$ cat src/rtl/fetch_stage_pkg.sv
// Shared types and constants for the instruction-fetch front end.
// Used by fetch_stage and fetch_predecoder; decode can reuse the opcode set.
package fetch_stage_pkg;

    typedef logic        clock_t;
    typedef logic        bool_t;
    typedef logic [4:0]  reg_id_t;
    typedef logic [31:0] word_t;
    typedef logic [31:0] addr_t;

    localparam logic [6:0] OPC_OP     = 7'b0110011;
    localparam logic [6:0] OPC_OPIMM  = 7'b0010011;
    localparam logic [6:0] OPC_LOAD   = 7'b0000011;
    localparam logic [6:0] OPC_STORE  = 7'b0100011;
    localparam logic [6:0] OPC_BRANCH = 7'b1100011;
    localparam logic [6:0] OPC_JAL    = 7'b1101111;
    localparam logic [6:0] OPC_JALR   = 7'b1100111;
    localparam logic [6:0] OPC_LUI    = 7'b0110111;
    localparam logic [6:0] OPC_AUIPC  = 7'b0010111;

    // addi x0,x0,0
    localparam word_t NOP_INSTR_ENC = 32'h0000_0013;

    typedef enum logic [1:0] {
        BOOT,
        RUN,
        MEM_WAIT
    } fetch_state_e;

endpackage

$ cat src/rtl/fetch_predecoder.sv
// Combinational register-id and control-flow predecode of one instruction word.
// Unused register fields read as 0 so consumers can compare ids without masking.
module fetch_predecoder
    import fetch_stage_pkg::*;
(
    input  word_t   instr_i,
    output reg_id_t rs1_o,
    output reg_id_t rs2_o,
    output reg_id_t rd_o,
    output bool_t   branch_o
);

    logic [6:0] opcode;
    logic       unused_bits;

    assign opcode      = instr_i[6:0];
    assign unused_bits = ^{instr_i[31:25], instr_i[14:12]};

    always_comb begin
        rs1_o    = '0;
        rs2_o    = '0;
        rd_o     = '0;
        branch_o = 1'b0;
        case (opcode)
            OPC_OP: begin
                rs1_o = instr_i[19:15];
                rs2_o = instr_i[24:20];
                rd_o  = instr_i[11:7];
            end
            OPC_OPIMM, OPC_LOAD, OPC_JALR: begin
                rs1_o = instr_i[19:15];
                rd_o  = instr_i[11:7];
            end
            OPC_STORE, OPC_BRANCH: begin
                rs1_o = instr_i[19:15];
                rs2_o = instr_i[24:20];
            end
            OPC_LUI, OPC_AUIPC, OPC_JAL: begin
                rd_o = instr_i[11:7];
            end
            default: ;
        endcase
        branch_o = (opcode == OPC_BRANCH) || (opcode == OPC_JAL) || (opcode == OPC_JALR);
    end

endmodule

$ cat src/rtl/fetch_stage.sv
// Fetch front end: owns the PC, issues imem requests, registers instr plus predecode.
// Build option FETCH_PERF_COUNTERS_EN adds saturating fetch/stall/redirect counters.
module fetch_stage
    import fetch_stage_pkg::*;
#(
    parameter addr_t RESET_PC  = 32'h0000_0000,
    parameter word_t NOP_INSTR = NOP_INSTR_ENC
) (
    input  clock_t  clk,
    input  bool_t   reset,
    input  bool_t   stall_in,
    input  bool_t   redirect,
    input  addr_t   redirect_pc,
    output bool_t   imem_req,
    output addr_t   imem_addr,
    input  bool_t   imem_ready,
    input  word_t   imem_rdata,
    output word_t   instr,
    output addr_t   instr_pc,
    output bool_t   instr_valid,
    output reg_id_t rs1,
    output reg_id_t rs2,
    output reg_id_t rd,
    output bool_t   branch,
    output bool_t   is_stall
`ifdef FETCH_PERF_COUNTERS_EN
    ,
    output word_t   perf_fetched,
    output word_t   perf_stall_cycles,
    output word_t   perf_redirects
`endif
);

    fetch_state_e state_q;
    addr_t        pc_q;
    word_t        instr_q;
    addr_t        instr_pc_q;
    bool_t        valid_q;
    reg_id_t      rs1_q, rs2_q, rd_q;
    bool_t        branch_q;
    bool_t        is_stall_q;

    reg_id_t      pd_rs1, pd_rs2, pd_rd;
    bool_t        pd_branch;
    addr_t        redirect_tgt;
    bool_t        active;
    bool_t        take_redirect;
    bool_t        take_capture;
    bool_t        take_bubble;

    // Predecode the word being captured so it lands on the same edge as instr.
    fetch_predecoder u_predec (
        .instr_i  (imem_rdata),
        .rs1_o    (pd_rs1),
        .rs2_o    (pd_rs2),
        .rd_o     (pd_rd),
        .branch_o (pd_branch)
    );

    assign redirect_tgt  = redirect_pc & ~32'h3;
    assign active        = (state_q != BOOT);
    assign take_redirect = active && redirect;
    // No request is issued while stalled, so imem_ready is ignored then.
    assign take_capture  = active && !redirect && !stall_in && imem_ready;
    assign take_bubble   = (state_q == RUN) && !redirect && !stall_in && !imem_ready;

    assign imem_req  = active && !stall_in;
    assign imem_addr = pc_q;

    always_ff @(posedge clk or posedge reset) begin
        if (reset) begin
            state_q    <= BOOT;
            pc_q       <= RESET_PC;
            instr_q    <= NOP_INSTR;
            instr_pc_q <= RESET_PC;
            valid_q    <= 1'b0;
            rs1_q      <= '0;
            rs2_q      <= '0;
            rd_q       <= '0;
            branch_q   <= 1'b0;
            is_stall_q <= 1'b0;
        end else if (!active) begin
            state_q <= RUN;
        end else if (take_redirect) begin
            state_q    <= RUN;
            pc_q       <= redirect_tgt;
            instr_q    <= NOP_INSTR;
            valid_q    <= 1'b0;
            rs1_q      <= '0;
            rs2_q      <= '0;
            rd_q       <= '0;
            branch_q   <= 1'b0;
            is_stall_q <= 1'b0;
        end else if (take_capture) begin
            state_q    <= RUN;
            pc_q       <= pc_q + 32'd4;
            instr_q    <= imem_rdata;
            instr_pc_q <= pc_q;
            valid_q    <= 1'b1;
            rs1_q      <= pd_rs1;
            rs2_q      <= pd_rs2;
            rd_q       <= pd_rd;
            branch_q   <= pd_branch;
            is_stall_q <= 1'b0;
        end else if (take_bubble) begin
            state_q    <= MEM_WAIT;
            instr_q    <= NOP_INSTR;
            valid_q    <= 1'b0;
            rs1_q      <= '0;
            rs2_q      <= '0;
            rd_q       <= '0;
            branch_q   <= 1'b0;
            is_stall_q <= 1'b0;
        end else begin
            // Stalled in RUN or still waiting in MEM_WAIT: nothing new for the hazard unit.
            is_stall_q <= 1'b1;
        end
    end

    assign instr       = instr_q;
    assign instr_pc    = instr_pc_q;
    assign instr_valid = valid_q;
    assign rs1         = rs1_q;
    assign rs2         = rs2_q;
    assign rd          = rd_q;
    assign branch      = branch_q;
    assign is_stall    = is_stall_q;

`ifdef FETCH_PERF_COUNTERS_EN
    word_t fetched_q, stall_cycles_q, redirects_q;

    always_ff @(posedge clk or posedge reset) begin
        if (reset) begin
            fetched_q      <= '0;
            stall_cycles_q <= '0;
            redirects_q    <= '0;
        end else begin
            if (take_capture && (fetched_q != 32'hFFFF_FFFF))
                fetched_q <= fetched_q + 32'd1;
            if ((stall_in || (state_q == MEM_WAIT)) && (stall_cycles_q != 32'hFFFF_FFFF))
                stall_cycles_q <= stall_cycles_q + 32'd1;
            if (take_redirect && (redirects_q != 32'hFFFF_FFFF))
                redirects_q <= redirects_q + 32'd1;
        end
    end

    assign perf_fetched      = fetched_q;
    assign perf_stall_cycles = stall_cycles_q;
    assign perf_redirects    = redirects_q;
`endif

endmodule

$ cat config.mk
export PLATFORM = asap7
export DESIGN_NAME = fetch_stage
export DESIGN_NICKNAME = d
export VERILOG_FILES = /design/src/rtl/fetch_stage_pkg.sv /design/src/rtl/fetch_predecoder.sv /design/src/rtl/fetch_stage.sv
export SDC_FILE = /design/constraint.sdc
export NUM_CORES = 1
export LEC_CHECK = 0
export BUFFER_PORTS_ARGS = -buffer_cell BUFx3_ASAP7_75t_R
export CELL_PAD_IN_SITES_DETAIL_PLACEMENT = 0
export CELL_PAD_IN_SITES_GLOBAL_PLACEMENT = 1
export CORE_MARGIN = 1
export CORE_UTILIZATION = 38
export CORNER = TC
export DETAILED_ROUTE_END_ITERATION = 10
export GPL_ROUTABILITY_DRIVEN = 0
export PLACE_DENSITY = 0.86
export SLEW_MARGIN = 20
export SYNTH_ARGS = -nofsm -noshare
export SYNTH_HDL_FRONTEND = slang
export SYNTH_SLANG_ARGS = --single-unit
$ cat constraint.sdc
# times in ps, capacitances in fF
create_clock -name clk -period 460 [get_ports clk]
set_clock_uncertainty 5 [all_clocks]
set_input_delay 23 -clock clk [delete_from_list [all_inputs] [get_ports clk]]
set_output_delay 23 -clock clk [all_outputs]
set_load 5 [all_outputs]
; ---- After elaboration in Yosys (flattened, before gate mapping)
; Index checks and enable logic that the tools add are counted.
[totals]
output_inout_bits = 115
input_bits = 69
elab_cells = 72
ff_bits = 116
[op_classes]
n_bitwise = 1
n_reduce_logical = 22
eq_ne = 11
mux = 27
addsub = 1
[op_table]
columns = op, n
row1 = 2-to-1 mux 32 bit, 5
row2 = 2-to-1 mux 5 bit, 10
row3 = adder 32 x 3 -> 32 bit (second input constant), 1
row4 = == test 7 x 6 -> 1 bit (second input constant), 3
row5 = == test 7 bit (second input constant), 3
row6 = == test 7 x 5 -> 1 bit (second input constant), 2
row7 = logical AND 1 bit, 8
row8 = 2-to-1 mux 1 bit, 8
row9 = 2-to-1 mux 2 bit, 4
row10 = == test 7 x 2 -> 1 bit (second input constant), 1
row11 = OR reduction 7 bit, 1
row12 = OR reduction 6 bit, 1
row13 = != test 4 x 1 -> 1 bit (second input constant), 1
row14 = AND reduction 2 bit, 2
row15 = nonzero test 2 bit, 2
row16 = zero test 1 bit, 3
row17 = AND reduction 3 bit, 1
row18 = nonzero test 3 bit, 1
row19 = OR reduction 3 bit, 1
row20 = == test 2 x 1 -> 1 bit (second input constant), 1
row21 = logical OR 1 bit, 2
row22 = inverter 1 bit, 1

; ---- Depth between registers and ports, before layout
; Gate-level depths: netlist of run 1.
[depth]
depth_word = 8
ltp_mapped = 8
depth_no_buf = 5

; ---- By module
; Synthesis of run 1 repeated with hierarchy kept, for this count alone.
[unflattened]
hier_cells = 572
hier_area_um2 = 82.129
[modules_own_cells]
columns = module, seq_area_each_um2, instances, area_each_um2, cells_each
row1 = fetch_stage, 42.457, 1, 78.747, 541
row2 = fetch_predecoder, 0.000, 1, 3.383, 31

; ---- Least setup slack after synthesis of run 1
; OpenSTA, ideal clock, no wires.
[synth_timing]
path_kind = register to register
from = reg state_q[0]
to = reg instr_pc_q[10], in the netlist instr_pc[10]
path_buffers = 3
t_required_ps = 436.0
slack_ps = 153.6
path_stages_with_launch = 7
synth_period_minus_slack_ps = 306.4
setup_ps = 19.0
arrival_ps = 282.4
cell_sequence = DFFASRHQNx1 NAND2x2 AND4x1 BUFx2 BUFx3 BUFx2 OA21x2
[synth_between]
elab_chain_cells = 5
word_cells_on_any_way = 7
cone_classes = 1 x bitwise / 6 x reduce/logical
[synth_rtl]
columns = item, line
row1 = from (decl), fetch_stage.sv:34  ; fetch_state_e state_q;
row2 = from (signal assigned), fetch_stage.sv:72  ; state_q <= BOOT;
row3 = from (signal assigned), fetch_stage.sv:83  ; state_q <= RUN;
row4 = from (signal assigned), fetch_stage.sv:85  ; state_q <= RUN;
row5 = nonzero test 2 bit (*), fetch_stage.sv:61  ; assign active = (state_q != BOOT);
row6 = logical AND 1 bit (3 in a row), fetch_stage.sv:64  ; assign take_capture = active && !redirect && !stall_in && imem_ready;
row7 = AND reduction 3 bit (no source line) (*), --
row8 = to (signal assigned), fetch_stage.sv:98  ; instr_pc_q <= pc_q;
row9 = to (decl), fetch_stage.sv:37  ; addr_t instr_pc_q;
; Mark *: on every way between the ends. The rest lies on a longest branch, timed or not.
; A chain may end at the register's enable or synchronous reset.

; ---- Final worst setup path of run 1
[layout_timing]
from = reg state_q[0]
to = reg pc_q[4], in the netlist imem_addr[4]
[layout_between]
elab_chain_cells = 6
word_cells_on_any_way = 8
cone_classes = 1 x mux / 7 x reduce/logical
[layout_rtl]
columns = item, line
row1 = nonzero test 2 bit (*), fetch_stage.sv:61
row2 = logical AND 1 bit (3 in a row), fetch_stage.sv:64
row3 = nonzero test 2 bit (no source line), --
row4 = AND reduction 2 bit (no source line), --
row5 = to (signal assigned), fetch_stage.sv:86  ; pc_q <= redirect_tgt;
row6 = to (signal assigned), fetch_stage.sv:96  ; pc_q <= pc_q + 32'd4;
row7 = to (decl), fetch_stage.sv:35  ; addr_t pc_q;
; Marks and branches as above.

==> results by group, run 1 <==
Yosys
  • Yosys reg bits: 112
  • Asr flop ratio synth: 1.00
  • Post-synthesis cell area: about 80 um2
  • Post-Synthesis Cells: between 500 and 600
  • Ys Warns: 1
  • Post-synth cell types: 31
  • Post-synthesis sequential area ratio: 0.527
  • Main synth FF type: DFFASRHQNx1
  • Mean Syn Cell Area: roughly 0.14 um2

Critical path
  • CP Class: reg2reg
  • Top delay family on crit path: simple AND/OR/NAND/NOR gates
  • Worst Path Arrival: about 430 ps
  • Critical path's slowest cell: DFFASRHQNx1
  • Kind of end point of the critical path: register
  • Worst Path Required: 507 ps
  • Maximum fanout along the worst path: roughly 130
  • Crit-path cells: NAND2x2 -> AND4x1 -> BUFx10 -> AND2x2 -> AO221x1 -> BUFx2
  • Crit path launch type: register
  • Worst Path Buf+Inv: 2
  • Max incr delay on CP: ~92 ps

Die
  • Die ar.: between 200 and 300 um2
  • Core outline area: slightly above 200 um2
  • Row cnt: 53
  • # IOs: about 180
  • Starting Density: 0.388
  • Die width: ~17 um
  • Die Height: between 15 and 20 um

Drt
  • Post-DRT Antenna Nets: 0
  • Via-to-Cell Ratio: between 6 and 7
  • DR pass1 iterations: 4
  • Via count: just over 7000
  • Initial DRC count: approximately 140
  • WL per Instance: between 1.5 and 2 um
  • Drt total wl: ~2100 um
  • DRC violation count after routing: 0

Global routing
  • First-pass GRT wire length: 3290 um
  • Gr busiest metal: M2
  • Grt M2 use: 0.210
  • Number of global-route vias before repair: 6469
  • GR Layer Usage M4: 0.0257
  • Tot GR Track Use: 0.0918
  • Grt ovf: 0
  • Pin count of the biggest net entering global routing: 128
  • M3 usage: 0.182

Run status
  • Outcome: completed

Clocking
  • H-tree levels: 3
  • CTS Buf Count: 9
  • Clock Tree Root: BUFx4
  • CTS resizes: 0
  • CTS max path bufs: 2
  • Clock-pin slew on the worst setup and hold paths: 31 ps
  • CTS tree: built
  • CTS sink count: between 100 and 150
  • Clock latency on the worst-skew pair: 69 ps

Power
  • Clock share of power: 0.206
  • Combinational share of power: 0.376
  • Leakage: roughly 0.085 uW
  • Switching Share: 0.393
  • Cell internal pwr: roughly 400 uW
  • Max VDD drop: between 1.5 and 2 mV
  • Power per Cell Area: approximately 5800 mW/mm2
  • P_sw: approximately 260 uW
  • Sequential share of power: 0.418

STA
  • Final period utilization: 0.834
  • Max-slew violations: 0
  • Final number of hold-violating endpoints: 0
  • Measured slew at the worst slew-check pin: 188 ps
  • Worst hold margin: between 3 and 4 ps
  • RSZ-0062 raised after global routing: false
  • Final setup viols: 0
  • Slew HR: 0.414
  • Fmax: 2610 MHz
  • Setup_tns: 0 ps
  • Minimum clock period: about 380 ps

Placement
  • Cells after DPL: 932
  • # port buffers: between 150 and 200
  • Hpwl dp: 1430 um

Layout
  • Commonest non-fill, non-tap cells in the layout: BUFx3, BUFx2, INVx1
  • Area grow syn2layout: 43.8%
  • Filler instances: slightly above 1000
  • Nets: between 1000 and 1500
  • Diode count: 0
  • Most common cell after layout, fill and taps aside: BUFx3
  • Layout cell share with drive strength beyond 1: 0.422
  • Final Non-Filler Cells: about 1100
  • Final Util: 0.558

Worst hold path
  • Path type of the worst min-delay path: in2reg

Job
  • Max cap viols: 0
power by group through the flow:
stage / sequential (uW) / combinational, uW / clock (uW)
floorplan: 282 / 154 / 0
global placement: 286 / 226 / 0
detailed placement: 286 / 227 / 0
CTS: 279 / 250 / 139
global route: 281 / 262 / 147
finish: 279 / 251 / 137
cell type report:
| type | count | area, um2 | share of cell area |
|---|---|---|---|
| Sequential cell | 112 | 42.5 | 0.366 |
| Multi-Input combinational cell | 281 | 29.5 | 0.254 |
| Timing Repair Buffer | 353 | 28.6 | 0.247 |
| Inverter | 133 | 5.85 | 0.0504 |
| Tie cell | 116 | 5.07 | 0.0438 |
| Tap cell | 106 | 3.09 | 0.0267 |
| Clock buffer | 9 | 0.919 | 0.00792 |
| Clock inverter | 5 | 0.423 | 0.00365 |
per-stage QoR:
step	setup slack (ps)	power [uW]	area, um2
after floorplan	1.82	436	85.6
after global placement	102	512	102
after detailed placement	96.2	513	102
after CTS	92.5	668	115
after global routing	77.3	690	116
final	76.4	668	116
kinds of logic (layout without fill, tap and decap cells):
logic type | Yosys count | after routing | share of synthesized area
AOI/OAI and AO/OA | 155 | 155 | 0.219
xor gates and xnor gates | 3 | 3 | 0.00597
buffers and inverters | 169 | 500 | 0.107
DFF | 112 | 112 | 0.527
other | 2 | 116 | 0.00109
and+or+nand+nor | 123 | 123 | 0.141
Yosys cell counts, types with 5 or more instances:
cell type    count  area (um2)
BUFx2           32        2.33
AND2x2          17        1.49
NAND2x1         23        2.01
AO21x1          35        3.06
NOR2x1          13        1.14
AOI21x1         12        1.40
AO221x1          7        1.02
DFFASRHQNx1    112        42.5
OR2x2            7       0.612
INVx1          133        5.82
AND3x1          10       0.875
AO32x1          35        4.08
AND4x1          11        1.12
OR4x1           13        1.33
AO22x1          29        3.81
OR3x1           24        2.10
OA21x2          23        2.35
OA211x2          5       0.583
layer usage:
metal,wire (um),share of wire
M6,0,0
M5,108,0.052
M3,1030,0.49
M7,0,0
M2,774,0.37
M4,185,0.088
state kept, by name, summed over array words and instances (netlist names):
register,count
rs2,5
branch,1
instr_valid,1
instr_pc,30
rd,5
is_stall,1
state_q,2
rs1,5
instr,32
imem_addr,30
worst register-to-register path, delay by kind of cell, from the launching register on:
family                 cells  stage delay, ps
AND/OR/NAND/NOR            3             181
flip-flops                 1              92
buffers and inverters      2              61
AO/OA/AOI/OAI              1              30
final timing paths:
path | from | endpoint | slack, ps | depth (start not counted)
max | state_q[0]$_DFFE_PP0P_ | imem_addr[4]$_DFFE_PP0P_ | 76 | 6
min | imem_rdata[5] | instr[5]$_DFFE_PP0P_ | 4 | 4
min reg2reg | instr_pc[22]$_DFFE_PP0P_ | instr_pc[22]$_DFFE_PP0P_ | 51 | 1
max in group asynchronous | reset | rs2[1]$_DFFE_PP0P_ | 321 | 6
max reg2reg | state_q[0]$_DFFE_PP0P_ | imem_addr[4]$_DFFE_PP0P_ | 76 | 6
min in group asynchronous | reset | instr_pc[4]$_DFFE_PP0P_ | 15 | 5
repair_timing:
| item | in CTS | in global routing |
|---|---|---|
| hold buffers | 160 | 9 |
| endpoints found under the hold margin | 116 | 10 |
| setup buffers | 0 | 0 |
Note: power is estimated with default switching activity, not from simulation.
==> run 2, diff against run 1 <==
Settings changed: CORE_UTILIZATION 38 to 42, PLACE_DENSITY 0.86 to 0.9.
Clock period 460 ps to 370 ps, I/O delays scaled along.
==> run 2 against run 1 <==
  * Global-route usage up 0.98 points
  * Cell count up 2.8%
  * Combinational power up 29%
  * Register-to-register slack worse by 49 ps
  * First-iteration DRC count down 20%
  * Via count up 1.8%
  * Non-clock buffer count up 33
  * Count of clock-buffer cells in the layout unchanged
==> results by group, run 2 (synthesized netlist as in run 1, its figures left out) <==
Run status
  • Outcome: completed

Worst hold path
  • Hold Path Depth: 4
  • Min-delay src: redirect_pc[23]
  • Sink of the worst hold path: imem_addr[23]$_DFFE_PP0P_
  • Path type of the worst min-delay path: in2reg

Placement
  • Cells after DPL: about 940
  • # port buffers: approximately 180
  • Hpwl dp: between 1000 and 1500 um

Power
  • Total power: ~870 uW
  • Max VDD drop: ~2.6 mV
  • Power per Cell Area: around 7300 mW/mm2
  • Leakage: approximately 0.089 uW

Critical path
  • Crit path launch type: register
  • CP Class: reg2reg
  • Cell depth of the worst flop-to-flop path: 7
  • Internal reg-to-reg setup slack: 27 ps
  • Maximum fanout along the worst path: 39
  • Max incr delay on CP: between 80 and 90 ps
  • Worst Path Required: 418 ps
  • Kind of end point of the critical path: register
  • Reg2reg start: state_q[0]$_DFFE_PP0P_
  • Most Frequent Cell on Critical Path: BUFx6f
  • Worst Path Arrival: about 390 ps
  • Critical path's slowest cell: DFFASRHQNx1
  • Crit-path cells: NAND2x2 -> AND4x1 -> BUFx6f -> BUFx6f -> AND2x2 -> AO222x2 -> BUFx2
  • Reg-to-Reg End: imem_addr[7]$_DFFE_PP0P_

Drt
  • Max Used Layer: M5
  • M2 wire length: roughly 730 um
  • Via count: slightly above 7000
  • DRC violation count after routing: 0
  • M3 wire length: 998 um
  • DR pass1 iterations: 4
  • Drt total wl: around 2100 um
  • Post-DRT Antenna Nets: 0
  • Via-to-Cell Ratio: 6.34
  • Initial DRC count: between 100 and 150
  • DR WL M4: 296 um
  • WL per Instance: around 1.8 um

Clocking
  • H-tree levels: 3
  • Clock latency on the worst-skew pair: between 60 and 70 ps
  • Clock-pin slew on the worst setup and hold paths: 36 ps
  • Clock Tree Root: BUFx4
  • CTS max path bufs: 2
  • CTS Buf Count: 9
  • CTS resizes: 0
  • CTS tree: built
  • CTS sink count: approximately 110

Die
  • # IOs: 184
  • Row cnt: about 50
  • Die width: roughly 16 um
  • Die Height: 15.9 um
  • Die ar.: 251 um2
  • Starting Density: 0.423
  • Core outline area: roughly 190 um2

STA
  • Max-slew violations: 0
  • Worst hold margin: 5.11 ps
  • Final setup viols: 0
  • Minimum clock period: between 300 and 400 ps
  • RSZ-0062 raised after global routing: false
  • Measured slew at the worst slew-check pin: 130 ps
  • Final period utilization: 0.926
  • Slew HR: 0.594
  • Setup_tns: 0 ps
  • Fmax: between 2000 and 3000 MHz
  • Final number of hold-violating endpoints: 0

Layout
  • Commonest non-fill, non-tap cells in the layout: BUFx2, BUFx3, INVx1
  • Nets: 1108
  • Filler instances: 936
  • Layout cell share with drive strength beyond 1: 0.442
  • Diode count: 0
  • Number of flip-flops in the largest register: 32
  • Area grow syn2layout: 47.9%
  • Final Non-Filler Cells: approximately 1100

Job
  • Max cap viols: 0

Global routing
  • Grt ovf: 0
  • First-pass GRT wire length: ~3300 um
  • Pin count of the biggest net entering global routing: 50
  • Number of global-route vias before repair: approximately 6600
  • Tot GR Track Use: 0.102
## run 2: worst max path at each step
| stage | from | to | slack [ps] | cells after the start |
|---|---|---|---|---|
| 3_5_place_dp | state_q[0]$_DFFE_PP0P_ | imem_addr[7]$_DFFE_PP0P_ | 39 | 6 |
| 6_report | state_q[0]$_DFFE_PP0P_ | imem_addr[7]$_DFFE_PP0P_ | 27 | 7 |
| 5_1_grt | state_q[0]$_DFFE_PP0P_ | imem_addr[7]$_DFFE_PP0P_ | 14 | 7 |
| 2_1_floorplan | state_q[0]$_DFFE_PP0P_ | instr_pc[10]$_DFFE_PP0P_ | 64 | 6 |
| 4_1_cts | state_q[0]$_DFFE_PP0P_ | imem_addr[7]$_DFFE_PP0P_ | 12 | 7 |
| 3_3_place_gp | state_q[0]$_DFFE_PP0P_ | imem_addr[7]$_DFFE_PP0P_ | 38 | 6 |
## run 2: area by class of cell
cell class,instances,area (um2),share of cell area
Timing Repair Buffer,386,31.2,0.262
Sequential cell,112,42.5,0.356
Tap cell,102,2.97,0.0250
Clock inverter,7,1.27,0.0106
Multi-Input combinational cell,281,29.5,0.247
Tie cell,116,5.07,0.0426
Clock buffer,9,0.919,0.00771
Inverter,133,5.85,0.0490
## run 2: metrics by stage
stage               setup WS, ps  instance area, um2  utilization
finish                      27.2                 119        0.626
global route                14.5                 119        0.626
CTS                         11.6                 119        0.624
detailed placement          39.1                 103        0.540
global placement            38.1                 103        0.540
floorplan                   63.6                85.6            -
## run 2: power breakdown
group	internal, uW	switching (uW)
sequential	315	29.8
combinational	144	180
clock	59.4	138
## run 2: per-layer routing
layer,global-route usage,vias to the layer above
M1,-,2734
M2,0.238,3871
M3,0.197,560
M4,0.0380,99
M5,0.0274,0
M6,0,0
M7,0,-
## run 2: critical path, delay by kind of cell, from the launching register on
kind,cells,cell delay (ps)
AND/OR/NAND/NOR,3,112
buffers and inverters,3,95
flip-flops,1,81
AO/OA/AOI/OAI,1,25
## run 2: repair_timing
action,in CTS,in global routing
hold endpoints to repair,111,1
setup buffers,0,3
hold buffers,190,1
setup endpoints to repair,0,1
==> run 3, diff against run 2 <==
Settings changed: CTS_CLUSTER_DIAMETER from default to 10.
Clock period 370 ps to 390 ps, I/O delays scaled along.
==> run 3 against run 2 <==
  * Sequential cell count is the same
  * Routed wire length grew 0.71%
  * Count of clock-buffer cells in the layout is the same
  * Combinational power shrank 6.8%
  * Register-to-register slack lost 24 ps
  * Die area is the same
  * Critical endpoint is now instr[3]$_DFFE_PP0P_
  * Largest cell class unchanged
==> results by group, run 3 (synthesized netlist as in run 1, its figures left out) <==
Critical path
  • Crit path launch: state_q[1]$_DFFE_PP0P_
  • Max incr delay on CP: a little over 90 ps
  • Internal reg-to-reg setup slack: roughly 3.1 ps
  • Kind of end point of the critical path: register
  • Crit path launch type: register
  • Worst Path Buf+Inv: 3
  • Reg-to-Reg End: instr[3]$_DFFE_PP0P_
  • Worst Path Required: 439 ps
  • Cell depth of the worst flop-to-flop path: 6
  • Reg2reg start: state_q[1]$_DFFE_PP0P_
  • Worst Path Arrival: 436 ps
  • Maximum fanout along the worst path: 79
  • Top delay family on crit path: buffers and inverters
  • Critical path's slowest cell: DFFASRHQNx1
  • Crit-path cells: NAND2x2 -> AND4x1 -> BUFx10 -> BUFx6f -> AO22x1 -> BUFx2
  • CP Class: reg2reg

STA
  • RSZ-0062 raised after global routing: false
  • Final worst slack: between 3 and 4 ps
  • Final number of hold-violating endpoints: 0
  • Measured slew at the worst slew-check pin: approximately 220 ps
  • Fmax: between 2000 and 3000 MHz
  • Max-slew violations: 0
  • Final period utilization: 0.992
  • Slew HR: 0.327
  • Final setup viols: 0
  • Minimum clock period: between 300 and 400 ps
  • Setup_tns: 0 ps

Clocking
  • H-tree levels: 3
  • CTS sink count: approximately 110
  • CTS tree: built
  • Clock latency on the worst-skew pair: 71 ps
  • Clock Tree Root: BUFx4
  • CTS max path bufs: 2
  • Clock-pin slew on the worst setup and hold paths: roughly 37 ps
  • CTS Buf Count: 9

Power
  • Clock share of power: 0.233
  • Total power: 823 uW
  • Combinational share of power: 0.367
  • Leakage: 0.0876 uW
  • Max VDD drop: 2.31 mV
  • Power per Cell Area: roughly 6900 mW/mm2
  • Switching Share: 0.405
  • Sequential share of power: 0.400
  • Cell internal pwr: between 400 and 500 uW
  • P_sw: roughly 330 uW

Layout
  • Final Non-Filler Cells: between 1000 and 1500
  • Filler instances: 959
  • Multi-input logic area: slightly below 30 um2
  • Layout cell share with drive strength beyond 1: 0.436
  • Reg area: between 40 and 50 um2
  • Diode count: 0
  • Most common cell after layout, fill and taps aside: BUFx2
  • Area grow syn2layout: 47.1%
  • Number of flip-flops in the largest register: 32
  • Nets: between 1000 and 1500
  • Post-route cell area: 119 um2
  • Commonest non-fill, non-tap cells in the layout: BUFx2, BUFx3, INVx1

Drt
  • WL per Instance: around 1.9 um
  • DR pass1 iterations: 4
  • Via-to-Cell Ratio: approximately 6.4
  • Initial DRC count: between 150 and 200
  • Via count: approximately 7200
  • Post-DRT Antenna Nets: 0
  • DRC violation count after routing: 0
  • Drt total wl: 2120 um

Job
  • Max cap viols: 0

Placement
  • Cells after DPL: just over 900
  • Placed inst area: 102 um2
  • Dpl ws: 39.8 ps
  • # port buffers: 177
  • Hpwl dp: ~1400 um

Worst hold path
  • Min-delay src: imem_ready
  • Path type of the worst min-delay path: in2reg
  • Hold Path Depth: 5
  • Sink of the worst hold path: is_stall$_DFFE_PP0P_

Global routing
  • Grt ovf: 0
  • Tot GR Track Use: 0.102
  • Pin count of the biggest net entering global routing: 80
  • Number of global-route vias before repair: around 6700
  • First-pass GRT wire length: roughly 3300 um

Die
  • Row cnt: 51
  • Die Height: between 15 and 20 um
  • # IOs: ~180
  • Starting Density: 0.423
  • Die width: between 15 and 20 um
  • Core outline area: approximately 190 um2
  • Die ar.: ~250 um2

Run status
  • Outcome: completed
==> run 3: cell count changes in the layout (fill, tap and decap cells not counted), sizes merged <==
cell | previous run | this run
BUF | 395 | 385
CKINVDC | 2 | 3
INV | 138 | 137
==> run 3: stage by stage <==
| step | hold WS [ps] | utilization |
|---|---|---|
| detailed placement | 38.2 | 0.537 |
| global placement | 38.2 | 0.537 |
| finish | 3.50 | 0.623 |
| floorplan | 18.9 | - |
| CTS | 0.149 | 0.622 |
| global route | 0.216 | 0.623 |
==> run 3: final cells by class <==
class,instances,share of cell area
Multi-Input combinational cell,281,0.248
Sequential cell,112,0.358
Tie cell,116,0.0428
Tap cell,102,0.0251
Clock inverter,7,0.0127
Inverter,133,0.0493
Clock buffer,9,0.00775
Timing Repair Buffer,376,0.256
==> run 3: worst max path at each step <==
stage | end | slack, ps | cells after the start
floorplan | instr_pc[10]$_DFFE_PP0P_ | 84 | 6
global placement | imem_addr[30]$_DFFE_PP0P_ | 44 | 6
detailed placement | imem_addr[30]$_DFFE_PP0P_ | 40 | 6
CTS | instr[3]$_DFFE_PP0P_ | 32 | 6
global route | instr[3]$_DFFE_PP0P_ | 0.02 | 6
finish | instr[3]$_DFFE_PP0P_ | 3 | 6
==> run 3: per-layer routing <==
| layer | wire (um) | GRT usage | part of all wire | up-vias |
|---|---|---|---|---|
| M1 | - | - | - | 2714 |
| M2 | 750 | 0.238 | 0.35 | 3892 |
| M3 | 999 | 0.199 | 0.47 | 537 |
| M4 | 287 | 0.0382 | 0.14 | 95 |
| M5 | 86 | 0.0259 | 0.040 | 0 |
| M6 | 0 | 0 | 0 | 0 |
| M7 | 0 | 0 | 0 | - |
==> run 3: power by group through the flow <==
stage	logic, uW	clock network, uW	registers [uW]
after detailed placement	268	0	338
after global routing	315	203	332
after global placement	267	0	337
after CTS	301	193	329
after floorplan	182	0	332
final	302	192	329
==> run 3: tightest hold or removal path, delay by kind of cell <==
kind,cells,cell delay (ps)
AO/OA/AOI/OAI,2,28
buffers and inverters,2,30
AND/OR/NAND/NOR,1,22
==> run 3: timing repair <==
| item | CTS | global route |
|---|---|---|
| hold endpoints to repair | 139 | 2 |
| endpoints found under the setup margin | 0 | 6 |
| hold buffers | 187 | 2 |
| setup buffers | 0 | 1 |
| gates resized for setup | 0 | 0 |
